$ cat config.mk
export PLATFORM = ihp-sg13g2
export DESIGN_NAME = frog_game_ctrl_flat
export DESIGN_NICKNAME = d
export VERILOG_FILES = /design/src/rtl/frog_game_pkg.sv /design/src/rtl/frog_game_if.sv /design/src/rtl/frog_game_sync_edge.sv /design/src/rtl/frog_game_ctrl.sv /design/src/flat_wrapper.sv
export SDC_FILE = /design/constraint.sdc
export NUM_CORES = 1
export LEC_CHECK = 0
export BUFFER_PORTS_ARGS = -buffer_cell sg13g2_buf_1
export CAP_MARGIN = 10
export CORE_AREA = 22 22 85 88
export CTS_BUF_LIST = sg13g2_buf_4 sg13g2_buf_8
export CTS_CLUSTER_DIAMETER = 60
export CTS_CLUSTER_SIZE = 7
export DETAILED_ROUTE_END_ITERATION = 8
export DIE_AREA = 0 0 107 110
export PLACE_DENSITY = 0.75
export SLEW_MARGIN = 5
export SYNTH_ARGS = -nofsm -noshare
export SYNTH_HDL_FRONTEND = slang
export SYNTH_SLANG_ARGS = --single-unit
$ cat constraint.sdc
create_clock -name board_clk -period 1 [get_ports board_clk]
set_input_delay 0.25 -clock board_clk [delete_from_list [all_inputs] [get_ports board_clk]]
set_output_delay 0.25 -clock board_clk [all_outputs]
set_load 0.01 [all_outputs]
$ cat src/rtl/frog_game_pkg.sv
// Shared types and constants for the frog-crossing game-flow controller.
package frog_game_pkg;

    typedef enum logic [1:0] {
        QI      = 2'b00,
        QGAME_1 = 2'b01,
        QGAME_2 = 2'b10,
        QDONE   = 2'b11
    } game_state_e;

    localparam int ROW_W         = 15;
    localparam int ROW_START     = 14;
    localparam int ROW_GOAL      = 0;
    localparam int WIN_SCORE_DEF = 10;

    function automatic game_state_e other_player(input game_state_e s);
        return (s == QGAME_1) ? QGAME_2 : QGAME_1;
    endfunction

endpackage

$ cat src/rtl/frog_game_if.sv
// Bundle between the player/obstacle stages and the game-flow controller.
interface frog_game_if
    import frog_game_pkg::*;
#(
    parameter int TIMER_W = 8
);
    logic               tick;
    logic               start;
    logic               collision;
    logic [ROW_W-1:0]   player_y;
    logic [1:0]         state;
    logic [3:0]         p1_score;
    logic [3:0]         p2_score;
    logic               respawn;
    logic               winner;
    logic [TIMER_W-1:0] time_left;

    modport master (
        output tick, start, collision, player_y,
        input  state, p1_score, p2_score, respawn, winner, time_left
    );

    modport slave (
        input  tick, start, collision, player_y,
        output state, p1_score, p2_score, respawn, winner, time_left
    );
endinterface

$ cat src/rtl/frog_game_sync_edge.sv
// Two-flop synchronizer with a registered rising-edge pulse.
module sync_edge (
    input  logic board_clk,
    input  logic reset,
    input  logic din,
    output logic sync,
    output logic rise
);
    logic meta_q, meta_d;
    logic sync_q, sync_d;
    logic prev_q, prev_d;
    logic rise_q, rise_d;

    always_comb begin
        meta_d = din;
        sync_d = meta_q;
        prev_d = sync_q;
        rise_d = sync_q & ~prev_q;
    end

    always_ff @(posedge board_clk or posedge reset) begin
        if (reset) begin
            meta_q <= 1'b0;
            sync_q <= 1'b0;
            prev_q <= 1'b0;
            rise_q <= 1'b0;
        end else begin
            meta_q <= meta_d;
            sync_q <= sync_d;
            prev_q <= prev_d;
            rise_q <= rise_d;
        end
    end

    assign sync = sync_q;
    assign rise = rise_q;
endmodule

$ cat src/rtl/frog_game_ctrl.sv
// Game-flow controller: game FSM, scores, turn handover and respawn requests.
// Optional turn timer enabled by defining GAME_TIMER_EN.
//
// state   | meaning
// QI      | idle, waiting for a start switch rise
// QGAME_1 | player 1 turn
// QGAME_2 | player 2 turn
// QDONE   | a player reached WIN_SCORE, scores frozen
module frog_game_ctrl
    import frog_game_pkg::*;
#(
    parameter int WIN_SCORE  = WIN_SCORE_DEF,
    parameter int TURN_TICKS = 240,
    parameter int TIMER_W    = 8
) (
    input  logic       board_clk,
    input  logic       reset,
    frog_game_if.slave bus
);
    localparam logic [3:0] WIN_4 = 4'(WIN_SCORE);

    game_state_e state_q, state_d;
    logic [3:0]  p1_q, p1_d;
    logic [3:0]  p2_q, p2_d;
    logic        respawn_q, respawn_d;
    logic        winner_q, winner_d;
    logic        armed_q, armed_d;

    logic        start_sync, start_rise;
    logic        in_game, goal_evt, coll_evt, timeout, swap;
    logic [3:0]  score_inc;
    logic        unused_in;

    sync_edge u_start_sync (
        .board_clk (board_clk),
        .reset     (reset),
        .din       (bus.start),
        .sync      (start_sync),
        .rise      (start_rise)
    );

    assign in_game   = (state_q == QGAME_1) || (state_q == QGAME_2);
    assign goal_evt  = in_game & armed_q & bus.player_y[ROW_GOAL];
    assign coll_evt  = in_game & armed_q & bus.collision & ~bus.player_y[ROW_GOAL];
    // Goal has priority over both a collision and a timeout in the same cycle.
    assign swap      = ~goal_evt & (coll_evt | timeout);
    assign score_inc = ((state_q == QGAME_2) ? p2_q : p1_q) + 4'd1;

    always_comb begin
        state_d   = state_q;
        p1_d      = p1_q;
        p2_d      = p2_q;
        respawn_d = 1'b0;
        winner_d  = winner_q;
        armed_d   = armed_q;

        if (bus.player_y[ROW_START] && !bus.collision) armed_d = 1'b1;

        unique case (state_q)
            QI: begin
                if (start_rise) begin
                    state_d   = QGAME_1;
                    p1_d      = 4'd0;
                    p2_d      = 4'd0;
                    winner_d  = 1'b0;
                    respawn_d = 1'b1;
                end
            end
            QGAME_1, QGAME_2: begin
                if (goal_evt) begin
                    respawn_d = 1'b1;
                    if (state_q == QGAME_1) p1_d = score_inc;
                    else                    p2_d = score_inc;
                    if (score_inc == WIN_4) begin
                        state_d  = QDONE;
                        winner_d = (state_q == QGAME_2);
                    end
                end else if (swap) begin
                    respawn_d = 1'b1;
                    state_d   = other_player(state_q);
                end else if (!start_sync) begin
                    state_d = QI;
                end
            end
            QDONE: begin
                if (start_rise) state_d = QI;
            end
            default: state_d = QI;
        endcase

        // Every respawn puts the frog back on the start row; re-arm from there.
        if (respawn_d) armed_d = 1'b0;
    end

    always_ff @(posedge board_clk or posedge reset) begin
        if (reset) begin
            state_q   <= QI;
            p1_q      <= 4'd0;
            p2_q      <= 4'd0;
            respawn_q <= 1'b0;
            winner_q  <= 1'b0;
            armed_q   <= 1'b0;
        end else begin
            state_q   <= state_d;
            p1_q      <= p1_d;
            p2_q      <= p2_d;
            respawn_q <= respawn_d;
            winner_q  <= winner_d;
            armed_q   <= armed_d;
        end
    end

`ifdef GAME_TIMER_EN
    localparam logic [TIMER_W-1:0] TURN_LOAD = TIMER_W'(TURN_TICKS);

    logic [TIMER_W-1:0] time_left_q, time_left_d;

    assign timeout = in_game & bus.tick & (time_left_q == TIMER_W'(1));

    always_comb begin
        time_left_d = time_left_q;
        if (respawn_d)
            time_left_d = TURN_LOAD;
        else if (in_game && bus.tick && (time_left_q != '0))
            time_left_d = time_left_q - TIMER_W'(1);
    end

    always_ff @(posedge board_clk or posedge reset) begin
        if (reset) time_left_q <= '0;
        else       time_left_q <= time_left_d;
    end

    assign bus.time_left = time_left_q;
    assign unused_in     = ^bus.player_y[ROW_START-1:ROW_GOAL+1];
`else
    assign timeout       = 1'b0;
    assign bus.time_left = '0;
    assign unused_in     = ^{bus.player_y[ROW_START-1:ROW_GOAL+1], bus.tick,
                             TIMER_W'(TURN_TICKS)};
`endif

    assign bus.state    = state_q;
    assign bus.p1_score = p1_q;
    assign bus.p2_score = p2_q;
    assign bus.respawn  = respawn_q;
    assign bus.winner   = winner_q;
endmodule
$ cat src/flat_wrapper.sv
// flat-port wrapper written by rule: the top's interface ports become plain ports
module frog_game_ctrl_flat import frog_game_pkg::*;
#(
    parameter int WIN_SCORE  = WIN_SCORE_DEF,
    parameter int TURN_TICKS = 240,
    parameter int TIMER_W    = 8
)
  (board_clk, reset, bus_tick, bus_start, bus_collision, bus_player_y, bus_state, bus_p1_score, bus_p2_score, bus_respawn, bus_winner, bus_time_left);
  frog_game_if #(.TIMER_W(TIMER_W)) bus_i ();
  input  logic board_clk;
  input  logic reset;
  input wire logic [$bits(bus_i.tick)-1:0] bus_tick;
  input wire logic [$bits(bus_i.start)-1:0] bus_start;
  input wire logic [$bits(bus_i.collision)-1:0] bus_collision;
  input wire logic [$bits(bus_i.player_y)-1:0] bus_player_y;
  output wire logic [$bits(bus_i.state)-1:0] bus_state;
  output wire logic [$bits(bus_i.p1_score)-1:0] bus_p1_score;
  output wire logic [$bits(bus_i.p2_score)-1:0] bus_p2_score;
  output wire logic [$bits(bus_i.respawn)-1:0] bus_respawn;
  output wire logic [$bits(bus_i.winner)-1:0] bus_winner;
  output wire logic [$bits(bus_i.time_left)-1:0] bus_time_left;
  assign bus_i.tick = bus_tick;
  assign bus_i.start = bus_start;
  assign bus_i.collision = bus_collision;
  assign bus_i.player_y = bus_player_y;
  assign bus_state = bus_i.state;
  assign bus_p1_score = bus_i.p1_score;
  assign bus_p2_score = bus_i.p2_score;
  assign bus_respawn = bus_i.respawn;
  assign bus_winner = bus_i.winner;
  assign bus_time_left = bus_i.time_left;
  frog_game_ctrl #(.WIN_SCORE(WIN_SCORE), .TURN_TICKS(TURN_TICKS), .TIMER_W(TIMER_W)) u_core (.board_clk(board_clk), .reset(reset), .bus(bus_i));
endmodule
-- After elaboration in Yosys (flattened, before gate mapping)
Cells that the tools add are included.
- flip-flop bits (word level): 17
- bits in latches: 0
- RAM bits: 0
- memory bits (read-only): 0
- bits of input ports: 20
- output and inout port bits: 20
- logic and storage cells: 69
- memories: 0
- add/subtract/negate cells: 1
- $mul: 0
- div/mod/pow operators: 0
- order comparisons: 0
- equal/unequal tests: 12
- shifts and indexed selects: 0
- multiplexer cells: 26
- bitwise gates (word level): 9
- reductions and logical operators: 11
- operators with widths (kind ; number):
    2-to-1 mux 4 bit ; 6
    one-hot mux 4 bit (2 select lines) ; 2
    AND reduction 4 bit ; 4
    2-to-1 mux 2 bit ; 7
    2-to-1 mux 1 bit ; 8
    AND 1 bit ; 6
    inequality test 2 x 1 -> 1 bit, second input constant ; 3
    inequality test 2 bit, second input constant ; 3
    one-hot mux 2 bit (3 select lines) ; 1
    adder 4 x 1 -> 4 bit, second input constant ; 1
    equality test 2 bit, second input constant ; 2
    equality test 4 bit, second input constant ; 1
    inequality test 4 x 2 -> 1 bit, second input constant ; 1
    one-hot mux 1 bit (2 select lines) ; 2
    nonzero test 2 bit ; 2
    inequality test 3 bit, second input constant ; 1
    NOT 1 bit ; 3
    equality test 2 x 1 -> 1 bit, second input constant ; 1
    zero test 2 bit ; 1
    OR reduction 2 bit ; 1
    logical AND 1 bit ; 1
    zero test 1 bit ; 1
    logical OR 1 bit ; 1

-- Depth between registers and ports, before layout
Gate-level depths: netlist of run 1.
- depth in word-level cells: 10
- depth in mapped cells: 7
- mapped depth without buffers: 5

-- Hierarchy
A second synthesis of run 1 with hierarchy kept.
- cell total of the unflattened synthesis: 126
- area, all modules: 1843.3 sq um
- modules (own cells, without submodules) (module ; instances ; cells an instance ; area an instance (sq um) ; seq. area each (sq um)):
    frog_game_ctrl ; 1 ; 120 ; 1629.2 ; 636.9
    sync_edge ; 1 ; 6 ; 214.1 ; 196.0

-- Least setup slack after synthesis of run 1
No wires, ideal clock.
- path kind: reg2reg
- from: register u_core.state_q[0] (netlist: u_core.bus.state[0])
- to: register u_core.p2_q[3] (netlist: u_core.bus.p2_score[3])
- library setup time: 0.119 ns
- arrival time: 0.832 ns
- required time: 0.881 ns
- slack: 0.049 ns
- cell stages (with the launch flop): 6
- buffers on the path: 0
- clock period less this slack: 0.951 ns
- path through: dfrbpq_1 -> nand2b_2 -> mux2_2 -> nand2b_2 -> or4_1 -> nand3_1
- longest elaborated chain between the ends: 6
- elaborated cells on any way between the ends: 17
- classes of those cells: add/sub (1); eq/ne (5); mux (4); bitwise (2); reduce/logical (5)
- RTL lines (item ; line ; RTL):
    from (decl) ; frog_game_ctrl.sv:22 ; game_state_e state_q, state_d;
    from (signal assigned) ; frog_game_ctrl.sv:104 ; state_q <= state_d;
    equality test 2 bit / equality test 2 x 1 -> 1 bit (equally long branches) ; n/a ;
    2-to-1 mux 4 bit / logical OR 1 bit (equally long branches) ; frog_game_ctrl.sv:47, frog_game_ctrl.sv:42 ;
    adder 4 x 1 -> 4 bit / AND 1 bit (equally long branches) ; frog_game_ctrl.sv:47, frog_game_ctrl.sv:43 ;
    2-to-1 mux 4 bit / AND 1 bit (equally long branches) ; frog_game_ctrl.sv:72, frog_game_ctrl.sv:43 ;
    2-to-1 mux 4 bit / inequality test 2 x 1 -> 1 bit (equally long branches) ; n/a ;
    one-hot mux 4 bit (2 select lines) / AND reduction 4 bit (equally long branches) ; n/a ;
    to (signal assigned) ; frog_game_ctrl.sv:106 ; p2_q <= p2_d;
    to (decl) ; frog_game_ctrl.sv:24 ; logic [3:0] p2_q, p2_d;
Several ways; a longest one is shown, not always the timed one. The select of a mux whose other input is x is not followed.
A chain may end at the register's enable or synchronous reset.

-- Worst setup path in the final report of run 1
- from: register u_core.state_q[0] (netlist: u_core.bus.state[0])
- to: register u_core.p1_q[3] (netlist: u_core.bus.p1_score[3])
- longest elaborated chain between the ends: 6
- elaborated cells on any way between the ends: 17
- classes of those cells: add/sub (1); eq/ne (5); mux (4); bitwise (2); reduce/logical (5)
- RTL lines (item ; line ; RTL):
    equality test 2 bit / equality test 2 x 1 -> 1 bit (equally long branches) ; n/a ;
    2-to-1 mux 4 bit / logical OR 1 bit (equally long branches) ; frog_game_ctrl.sv:47, frog_game_ctrl.sv:42 ;
    adder 4 x 1 -> 4 bit / AND 1 bit (equally long branches) ; frog_game_ctrl.sv:47, frog_game_ctrl.sv:43 ;
    2-to-1 mux 4 bit / AND 1 bit (equally long branches) ; frog_game_ctrl.sv:72, frog_game_ctrl.sv:43 ;
    2-to-1 mux 4 bit / inequality test 2 x 1 -> 1 bit (equally long branches) ; n/a ;
    one-hot mux 4 bit (2 select lines) / AND reduction 4 bit (equally long branches) ; n/a ;
    to (signal assigned) ; frog_game_ctrl.sv:105 ; p1_q <= p1_d;
    to (decl) ; frog_game_ctrl.sv:23 ; logic [3:0] p1_q, p1_d;
Several ways; a longest one is shown, not always the timed one. The select of a mux whose other input is x is not followed.

==> flow_summary.toml, run 1 <==
[run_status]
status = "finished, final reports clean"

[worst_hold_path]
timing.hold.worst.start = "bus_start"
hold_path_depth = 1
timing.hold.worst.class = "primary input to flip-flop"
worst_hold_path.endpoint = "u_core.u_start_sync.meta_q$_DFF_PP0_"

[floorplanning]
tapCellCount = 0
ios = 40
std_cell_rows = 17
floorplan_die_width_um = 107
fp.dieArea_um2 = 11770
design.core.area_um2 = 4041
chipHeight_um = 110
floorplan.initialDensity_pct = 42.93

[sta]
setup_ws_ns = 0.03491
final_hold_viol_count = 0
fmax_ghz = 1.036
drv_slew = 0
grt_setup_unrepaired = "yes"
drv_fanout = 0
slew-limit-headroom_pct = 91.90
skew_ns = 0.003188
final-setup-viol-count = 0
finalCriticalPeriod_ns = 0.9651
hold_ws_ns = 0.1418
tightest_slew_ns = 0.2030
final_min_period_over_clock_period_pct = 96.51

[layout]
fin_cells = 159
syn2layout_area_growth_pct = 24.37
final_layout_size_suffix_gt1_share_pct = 16.35
fillCellCount = 232
diodes = 0
design.final.nets = 178
layout.core_utilization_pct = 53.39

[worst_setup_path]
crit-reg2reg-launch = "u_core.bus.state[0]$_DFFE_PP0P_"
crit_arrival_ns = 1.03
timing.critical_path.cells = "nand2b_2, mux2_2, nand2b_2, nor4_2, nand2b_1"
critPathKind = "flip-flop to flip-flop"
crit_path_max_fanout = 4
worst_path_max_delay_cell = "dfrbpq_2"
timing.critical_path.slowest_cell_delay_ns = 0.20
critPathRequiredTime_ns = 1.07
cp_top_family = "simple AND/OR/NAND/NOR gates"
r2r_slack_ns = 0.03
reg2regPathDepth = 5
timing.critical_path.buf_inv = 0
cp-end-kind = "flip-flop"
worst_setup_path_start_kind = "flip-flop"
reg2reg_to = "u_core.bus.p1_score[3]$_DFFE_PP0P_"
timing.critical_path.mode_cell = "nand2b_2"

[yosys]
synth_simple_gate_area_share_pct = 22.81
post_synth_mux_area_share_pct = 3.243
synth_compound_area_share_pct = 17.88
xor_xnor_portion_of_the_synthesized_cell_area_pct = 0
synth.ff_latch_count = 17
synthDominantAreaCellType = "dfrbpq_1"
synth_cells = 111
synth.yosys.seq_area_share_pct = 48.02
synth.most_common_cell = "dfrbpq_1"
commonest_cells_post_synth = "dfrbpq_1 (17), o21ai_1 (12), nand2_1 (11)"
post_synth_num_cell_types = 28
synthDominantCellAreaShare_pct = 48.02
ys.flop_type = "dfrbpq_1"
largest_family_of_logic_cells_by_synthesized_area = "simple AND/OR/NAND/NOR gates"
synth_area_um2 = 1735
synth.top_cells.by_area = "dfrbpq_1 (48%), o21ai_1 (6.3%), a21oi_1 (4.7%)"
syn_warnings = 1
postSynthAreaPerCell_um2 = 15.63

[placed_design]
gp_routability_congestion = 0.4855
place_ws_ns = -0.1088
placed_cells = 147
buffer_ports.inserted = 17
dp_hpwl_um = 2672

[clocking]
cts_hold_buf = 0
cts_buffer_depth = 2
numClockSinks = 17
clockRootBuffer = "buf_4"
worstSkewPairLatency_ns = 0.18
clkSlewWorstSetupHoldPaths_ns = 0.04
cts_buffers = 5
htree_num_levels = 2
tritoncts = "done"

[global_route]
globalRoute.totalOverflow = 0
global_route.peak_usage_layer = "Metal2"
grt_first_pass_wirelength_um = 5292
antenna_found_initial = 0
global_route.usage.total_pct = 4.214
use_metal4_pct = 0
grt_max_degree = 9
first_global_vias = 859
gr-usage-metal3_pct = 6.178
gr-usage-metal2_pct = 11.23

[pwr]
power.clock.fraction_pct = 13.8
power.combinational.fraction_pct = 32.6
irDropWorstVdd_uv = 9309
power_per_cell_area_nw_per_um2 = 1171
power.switching_w = 0.0007386
seqPwrFrac_pct = 53.6
cellLeakagePower_nw = 128.1
internal_portion_of_total_power_w = 0.001787
sw_share_pct = 29.24

[flow_run]
max_cap_violations = 0

[detailed_routing]
detail_route.drc_violations = 0
drt.antenna.violating_nets = 0
drt-initial-drc-count = 61
vias_per_cell = 5.604
drt_first_pass_iters = 4
via_count = 891
routed_wire_length_per_instance_um = 21.50
wirelength_um = 3418
==> layout by cell type, fill, tap and decap left out, types with 2 or more instances in the layout <==
cell type	netlist	routed
a21o_1	4	4
a21oi_1	9	9
a22oi_1	5	5
and2_1	3	3
buf_1	9	38
buf_2	1	4
buf_4	1	6
dfrbpq_1	17	10
dfrbpq_2	0	7
inv_1	8	10
mux2_1	2	2
nand2_1	11	11
nand2b_2	2	2
nand3_1	3	3
nor2_1	2	2
nor2b_1	4	2
nor2b_2	0	2
nor3_1	4	4
o21ai_1	12	12
or4_1	4	4
tielo	1	8
==> worst register-to-register path, delay by kind of cell, from the launching register on <==
kind | cells | stage delay [ns]
simple gates | 4 | 0.45
flops | 1 | 0.20
mux | 1 | 0.19
==> cells by family (layout without fill, tap and decap cells) <==
logic type	after synthesis	after routing
flip-flops	17	17
other	1	8
multiplexers	3	3
AND/OR/NAND/NOR	40	40
AO/OA/AOI/OAI	31	31
buffers and inverters	19	60
==> area by class of cell <==
class	count	area (um^2)	share of cell area, %
Clock inverter	3	16.33	0.7569
Inverter	8	45.36	2.103
Multi-Input combinational cell	74	769.3	35.66
Timing Repair Buffer	44	350.2	16.23
Sequential cell	17	845.5	39.19
Tie cell	8	58.06	2.691
Clock buffer	5	72.58	3.364
==> what timing repair did <==
item,in CTS,in global routing
pin swaps,1,5
resized for setup,2,12
cloned,0,0
endpoints found under the setup margin,3,14
setup buffers,0,4
==> power by group through the flow <==
stage / logic [W] / clock network (W) / registers, W
6_report: 0.000823 / 0.000348 / 0.00135
5_1_grt: 0.000915 / 0.000382 / 0.00138
4_1_cts: 0.000764 / 0.000359 / 0.00133
3_5_place_dp: 0.000757 / 0 / 0.00133
3_3_place_gp: 0.000734 / 0 / 0.00133
2_1_floorplan: 0.000452 / 0 / 0.00136
==> registers in the layout, indices dropped and copies added, names as in the netlist <==
register	flops
u_core.bus.respawn	1
u_core.bus.state	2
u_core.u_start_sync.prev_q	1
u_core.u_start_sync.sync	1
u_core.u_start_sync.meta_q	1
u_core.bus.p2_score	4
u_core.u_start_sync.rise	1
u_core.bus.p1_score	4
u_core.bus.winner	1
u_core.armed_q	1
==> metal layers <==
layer | vias up | share of wire, % | wire [um]
Metal3 | 32 | 39 | 1345
Metal2 | 380 | 56 | 1906
Metal1 | 479 | - | -
Metal4 | 0 | 4.8 | 165
Metal5 | - | 0 | 0
==> worst max path at each step <==
stage                                                   from                                  to  slack [ns]  depth (start not counted)
after floorplan              u_core.bus.state[0]$_DFFE_PP0P_  u_core.bus.p2_score[3]$_DFFE_PP0P_        0.05                          5
after global placement                       bus_player_y[0]  u_core.bus.p1_score[0]$_DFFE_PP0P_       -0.07                          6
after detailed placement                     bus_player_y[0]  u_core.bus.p1_score[0]$_DFFE_PP0P_       -0.11                          6
after CTS                    u_core.bus.state[0]$_DFFE_PP0P_  u_core.bus.p1_score[0]$_DFFE_PP0P_       0.004                          6
after global routing      u_core.bus.p2_score[0]$_DFFE_PP0P_     u_core.bus.state[0]$_DFFE_PP0P_       -0.03                          5
final                        u_core.bus.state[0]$_DFFE_PP0P_  u_core.bus.p1_score[3]$_DFFE_PP0P_        0.03                          5
==> metrics by stage <==
stage	TNS (ns)	total power [W]	instance area (um^2)
final	0	0.002526	2157
after global routing	-0.03989	0.002672	2157
after CTS	0	0.002449	2083
after detailed placement	-0.4629	0.002088	1990
after global placement	-0.3020	0.002059	1990
after floorplan	0	0.001811	1785
No activity file was read; power rests on OpenSTA's default activity.
==> inputs of run 2 (changes only) <==
--- a/config.mk
+++ b/config.mk
@@ -13,7 +13,7 @@
 export CTS_CLUSTER_SIZE = 7
 export DETAILED_ROUTE_END_ITERATION = 8
 export DIE_AREA = 0 0 107 110
-export PLACE_DENSITY = 0.75
+export PLACE_DENSITY = 0.73
 export SLEW_MARGIN = 5
 export SYNTH_ARGS = -nofsm -noshare
 export SYNTH_HDL_FRONTEND = slang
==> constraint.sdc (replaced) <==
create_clock -name board_clk -period 1.1 [get_ports board_clk]
set_input_delay 0.275 -clock board_clk [delete_from_list [all_inputs] [get_ports board_clk]]
set_output_delay 0.275 -clock board_clk [all_outputs]
set_load 0.01 [all_outputs]
==> flow_summary.toml, run 2 (synthesis gave the netlist of run 1 again) <==
[clocking]
cts_repair_resize_count = 0
cts_hold_buf = 0
worstSkewPairLatency_ns = 0.19
clockRootBuffer = "buf_4"
tritoncts = "done"
cts_buffers = 5
cts_setup_buffers = 0
cts_buffer_depth = 2
clkSlewWorstSetupHoldPaths_ns = 0.04
htree_num_levels = 2
numClockSinks = 17

[global_route]
first_global_vias = 785
antenna_found_initial = 0
globalRoute.totalOverflow = 0
grt_max_degree = 9
global_route.usage.total_pct = 4.133
grt_first_pass_wirelength_um = 5112

[pwr]
power.combinational.fraction_pct = 29.5
internal_portion_of_total_power_w = 0.001540
seqPwrFrac_pct = 56.0
power.clock.fraction_pct = 14.5
irDropWorstVdd_uv = 4695
sw_share_pct = 29.83
cellLeakagePower_nw = 136.0
power_per_cell_area_nw_per_um2 = 1092
power.switching_w = 0.0006546

[placed_design]
dp_hpwl_um = 2606
buffer_ports.inserted = 17
gp_routability_congestion = 0.5006
dpl_cell_area_um2 = 1916
place_ws_ns = -0.004081
placed_cells = 137

[worst_setup_path]
worst_path_max_delay_cell = "dfrbpq_1"
critPathRequiredTime_ns = 1.17
crit_arrival_ns = 1.09
timing.critical_path.slowest_cell_delay_ns = 0.26
timing.critical_path.mode_cell = "nand2b_2"
timing.critical_path.cells = "nand2b_2, mux2_2, nand2b_2, or4_1, nand3_1"
worst_setup_path_start_kind = "flip-flop"
cp-end-kind = "flip-flop"
critPathKind = "flip-flop to flip-flop"
crit_path_max_fanout = 7
timing.critical_path.buf_inv = 0
cp_top_family = "simple AND/OR/NAND/NOR gates"

[sta]
drv_slew = 0
finalCriticalPeriod_ns = 1.024
final-setup-viol-count = 0
hold_ws_ns = 0.1656
skew_ns = 0.001622
grt_setup_unrepaired = "no"
slew-limit-headroom_pct = 90.55
final_hold_viol_count = 0
tightest_slew_ns = 0.2370
final_min_period_over_clock_period_pct = 93.06
fmax_ghz = 0.9769
setup_ws_ns = 0.07637
drv_fanout = 0

[detailed_routing]
drt.antenna.violating_nets = 0
drt_first_pass_iters = 4
vias_per_cell = 5.917
dr_wl_metal4_um = 97
routed_wire_length_per_instance_um = 22.74
route.metal3.wl_um = 1244
drt-initial-drc-count = 80
via_count = 858
wirelength_um = 3298
wl_metal2_um = 1956
detail_route.drc_violations = 0

[run_status]
status = "finished, final reports clean"

[layout]
layout.core_utilization_pct = 49.75
layout_commonest_cell = "buf_1"
finalInstanceArea_um2 = 2010
most-common-layout-cells = "buf_1 (28), dfrbpq_1 (15), o21ai_1 (12), inv_1 (11), nand2_1 (11)"
fin_cells = 145
syn2layout_area_growth_pct = 15.90
final_layout_size_suffix_gt1_share_pct = 9.655
diodes = 0
design.final.nets = 164

[floorplanning]
chipHeight_um = 110
floorplan.initialDensity_pct = 42.93
std_cell_rows = 17
design.core.area_um2 = 4041
ios = 40
floorplan_die_width_um = 107
fp.dieArea_um2 = 11770
tapCellCount = 0

[flow_run]
max_cap_violations = 0

[worst_hold_path]
timing.hold.worst.class = "primary input to flip-flop"
run 2: cell count changes in the layout (fill, tap and decap cells not counted), sizes merged:
cell,before,now
buf,49,35
run 2: path summary, 6_finish.rpt:
| check | slack [ns] | to | from | cells after the start |
|---|---|---|---|---|
| setup / recovery | 0.08 | u_core.bus.p2_score[3]$_DFFE_PP0P_ | u_core.bus.state[1]$_DFFE_PP0P_ | 5 |
| hold / removal | 0.17 | u_core.u_start_sync.meta_q$_DFF_PP0_ | bus_start | 1 |
| setup reg to reg | 0.08 | u_core.bus.p2_score[3]$_DFFE_PP0P_ | u_core.bus.state[1]$_DFFE_PP0P_ | 5 |
| hold reg to reg | 0.20 | u_core.u_start_sync.sync$_DFF_PP0_ | u_core.u_start_sync.meta_q$_DFF_PP0_ | 0 |
| max in group asynchronous | 0.49 | u_core.bus.p2_score[1]$_DFFE_PP0P_ | reset | 3 |
| min in group asynchronous | 0.36 | u_core.bus.p1_score[0]$_DFFE_PP0P_ | reset | 2 |
run 2: area by class of cell:
| class | instances | area [um^2] |
|---|---|---|
| clock buffers | 5 | 72.58 |
| clock inverters | 3 | 16.33 |
| fillers | 235 | 2030 |
| inverters | 8 | 43.55 |
| multi-input cells | 74 | 762.0 |
| flip-flops and latches | 17 | 836.4 |
| tie cells | 8 | 58.06 |
| repair buffers | 30 | 221.4 |
run 2: power groups by stage:
stage | Combinational, W | Sequential [W] | Clock (W)
floorplan | 0.000411 | 0.00123 | 0
global placement | 0.000619 | 0.00122 | 0
detailed placement | 0.000641 | 0.00123 | 0
CTS | 0.000646 | 0.00122 | 0.000330
global route | 0.000720 | 0.00125 | 0.000350
finish | 0.000646 | 0.00123 | 0.000319
run 2: stage by stage:
stage	total power, W	TNS [ns]
3_3_place_gp	0.001840	0
2_1_floorplan	0.001646	0
3_5_place_dp	0.001871	-0.004081
6_report	0.002194	0
5_1_grt	0.002319	0
4_1_cts	0.002199	0
run 2: layer usage:
metal / up-vias / track usage, % / share of wire, %
Metal3: 29 / 5.191 / 38
Metal1: 455 / - / -
Metal4: 0 / 0 / 2.9
Metal2: 374 / 12.13 / 59
Metal5: - / 0 / 0
==> inputs of run 3 (changes only) <==
--- a/config.mk
+++ b/config.mk
@@ -13,7 +13,7 @@
 export CTS_CLUSTER_SIZE = 7
 export DETAILED_ROUTE_END_ITERATION = 8
 export DIE_AREA = 0 0 107 110
-export PLACE_DENSITY = 0.73
+export PLACE_DENSITY_LB_ADDON = 0.08
 export SLEW_MARGIN = 5
 export SYNTH_ARGS = -nofsm -noshare
 export SYNTH_HDL_FRONTEND = slang
==> flow_summary.toml, run 3 (synthesis gave the netlist of run 1 again) <==
[floorplanning]
floorplan.initialDensity_pct = 42.93
floorplan_die_width_um = 107
std_cell_rows = 17
fp.dieArea_um2 = 11770
tapCellCount = 0
design.core.area_um2 = 4041
ios = 40
chipHeight_um = 110

[global_route]
antenna_found_initial = 0
global_route.usage.total_pct = 4.349
first_global_vias = 876
grt_max_degree = 9
globalRoute.totalOverflow = 0
grt_first_pass_wirelength_um = 5472

[pwr]
cellLeakagePower_nw = 133.8
power_per_cell_area_nw_per_um2 = 1087
irDropWorstVdd_uv = 15060

[worst_setup_path]
reg2reg_to = "u_core.bus.p1_score[1]$_DFFE_PP0P_"
worst_setup_path_start_kind = "flip-flop"
crit_arrival_ns = 1.07
critPathKind = "flip-flop to flip-flop"
reg2regPathDepth = 6
crit_path_max_fanout = 8
crit-reg2reg-launch = "u_core.armed_q$_DFFE_PP0P_"
critPathRequiredTime_ns = 1.15
cp-end-kind = "flip-flop"
r2r_slack_ns = 0.09

[sta]
drv_fanout = 0
finalCriticalPeriod_ns = 1.012
drv_slew = 0
hold_ws_ns = 0.1719
final-setup-viol-count = 0
tightest_slew_ns = 0.2468
final_min_period_over_clock_period_pct = 92.02
grt_setup_unrepaired = "no"
slew-limit-headroom_pct = 90.16
final_hold_viol_count = 0
skew_ns = 0.003040
fmax_ghz = 0.9879

[detailed_routing]
route.metal3.wl_um = 1533
drt-initial-drc-count = 61
wl_metal2_um = 1851
vias_per_cell = 5.721
wirelength_um = 3407
via_count = 841
drt.antenna.violating_nets = 0
dr_wl_metal4_um = 22
detail_route.drc_violations = 0
drt_first_pass_iters = 4
routed_wire_length_per_instance_um = 23.18
top_layer = "Metal4"

[layout]
layout.core_utilization_pct = 50.38
syn2layout_area_growth_pct = 17.36
design.final.nets = 166
fillCellCount = 238
finalInstanceArea_um2 = 2036
final_layout_size_suffix_gt1_share_pct = 8.163
layout_commonest_cell = "buf_1"
fin_cells = 147
diodes = 0
most-common-layout-cells = "buf_1 (30), dfrbpq_1 (17), o21ai_1 (12), inv_1 (11), nand2_1 (11)"

[clocking]
worstSkewPairLatency_ns = 0.18
clkSlewWorstSetupHoldPaths_ns = 0.04
numClockSinks = 17
clockRootBuffer = "buf_4"
cts_buffers = 5
cts_hold_buf = 0
cts_buffer_depth = 2
htree_num_levels = 2
tritoncts = "done"
cts_setup_buffers = 0
cts_repair_resize_count = 0

[placed_design]
placed_cells = 139
gp_routability_congestion = 0.5062
dp_hpwl_um = 2684
dpl_cell_area_um2 = 1947
buffer_ports.inserted = 17

[flow_run]
max_cap_violations = 0

[worst_hold_path]
timing.hold.worst.class = "primary input to flip-flop"
worst_hold_path.endpoint = "u_core.u_start_sync.meta_q$_DFF_PP0_"
timing.hold.worst.start = "bus_start"
hold_path_depth = 1

[run_status]
status = "finished, final reports clean"
-- run 3: cell count changes in the layout (fill, tap and decap cells not counted), sizes merged --
cell / change
buf: +2
-- run 3: layer usage --
metal	vias up	GRT usage, %
Metal5	-	0
Metal4	0	0
Metal3	9	6.752
Metal2	375	11.11
Metal1	457	-
-- run 3: metrics by stage --
stage                     setup slack [ns]  total power (W)  TNS [ns]
after floorplan                     0.1472         0.001646         0
after global placement            -0.02406         0.001882  -0.02406
after detailed placement          -0.02665         0.001902  -0.05749
after CTS                          0.07937         0.002229         0
after global routing              0.003968         0.002350         0
final                              0.08774         0.002212         0
-- run 3: critical path: stages (launching register included) --
cell	delay, ns
dfrbpq_1	0.27
and3_1	0.16
o21ai_1	0.11
buf_8	0.12
nor3_1	0.08
a21oi_1	0.05
o21ai_1	0.09
-- run 3: worst max-delay path by stage --
stage	start	end	cells past startpoint
6_report	u_core.armed_q$_DFFE_PP0P_	u_core.bus.p1_score[1]$_DFFE_PP0P_	6
3_5_place_dp	bus_player_y[0]	u_core.bus.p1_score[1]$_DFFE_PP0P_	7
3_3_place_gp	bus_player_y[0]	u_core.bus.state[0]$_DFFE_PP0P_	6
4_1_cts	u_core.armed_q$_DFFE_PP0P_	u_core.bus.p1_score[1]$_DFFE_PP0P_	6
5_1_grt	u_core.armed_q$_DFFE_PP0P_	u_core.bus.p1_score[2]$_DFFE_PP0P_	6
2_1_floorplan	bus_player_y[0]	u_core.bus.state[0]$_DFFE_PP0P_	5
-- run 3: power breakdown --
group / switching (W) / internal (W)
Combinational: 0.000383 / 0.000296
Clock: 0.000151 / 0.000175
Sequential: 0.000120 / 0.00109
Total: 0.000655 / 0.00156
-- run 3: area by class of cell --
type / instances / area [um^2] / area share, %
Tie cell: 8 / 58.06 / 2.852
Sequential cell: 17 / 832.8 / 40.91
Clock buffer: 5 / 72.58 / 3.565
Multi-Input combinational cell: 74 / 762.0 / 37.43
Clock inverter: 3 / 16.33 / 0.8021
Timing Repair Buffer: 32 / 250.4 / 12.30
Inverter: 8 / 43.55 / 2.139
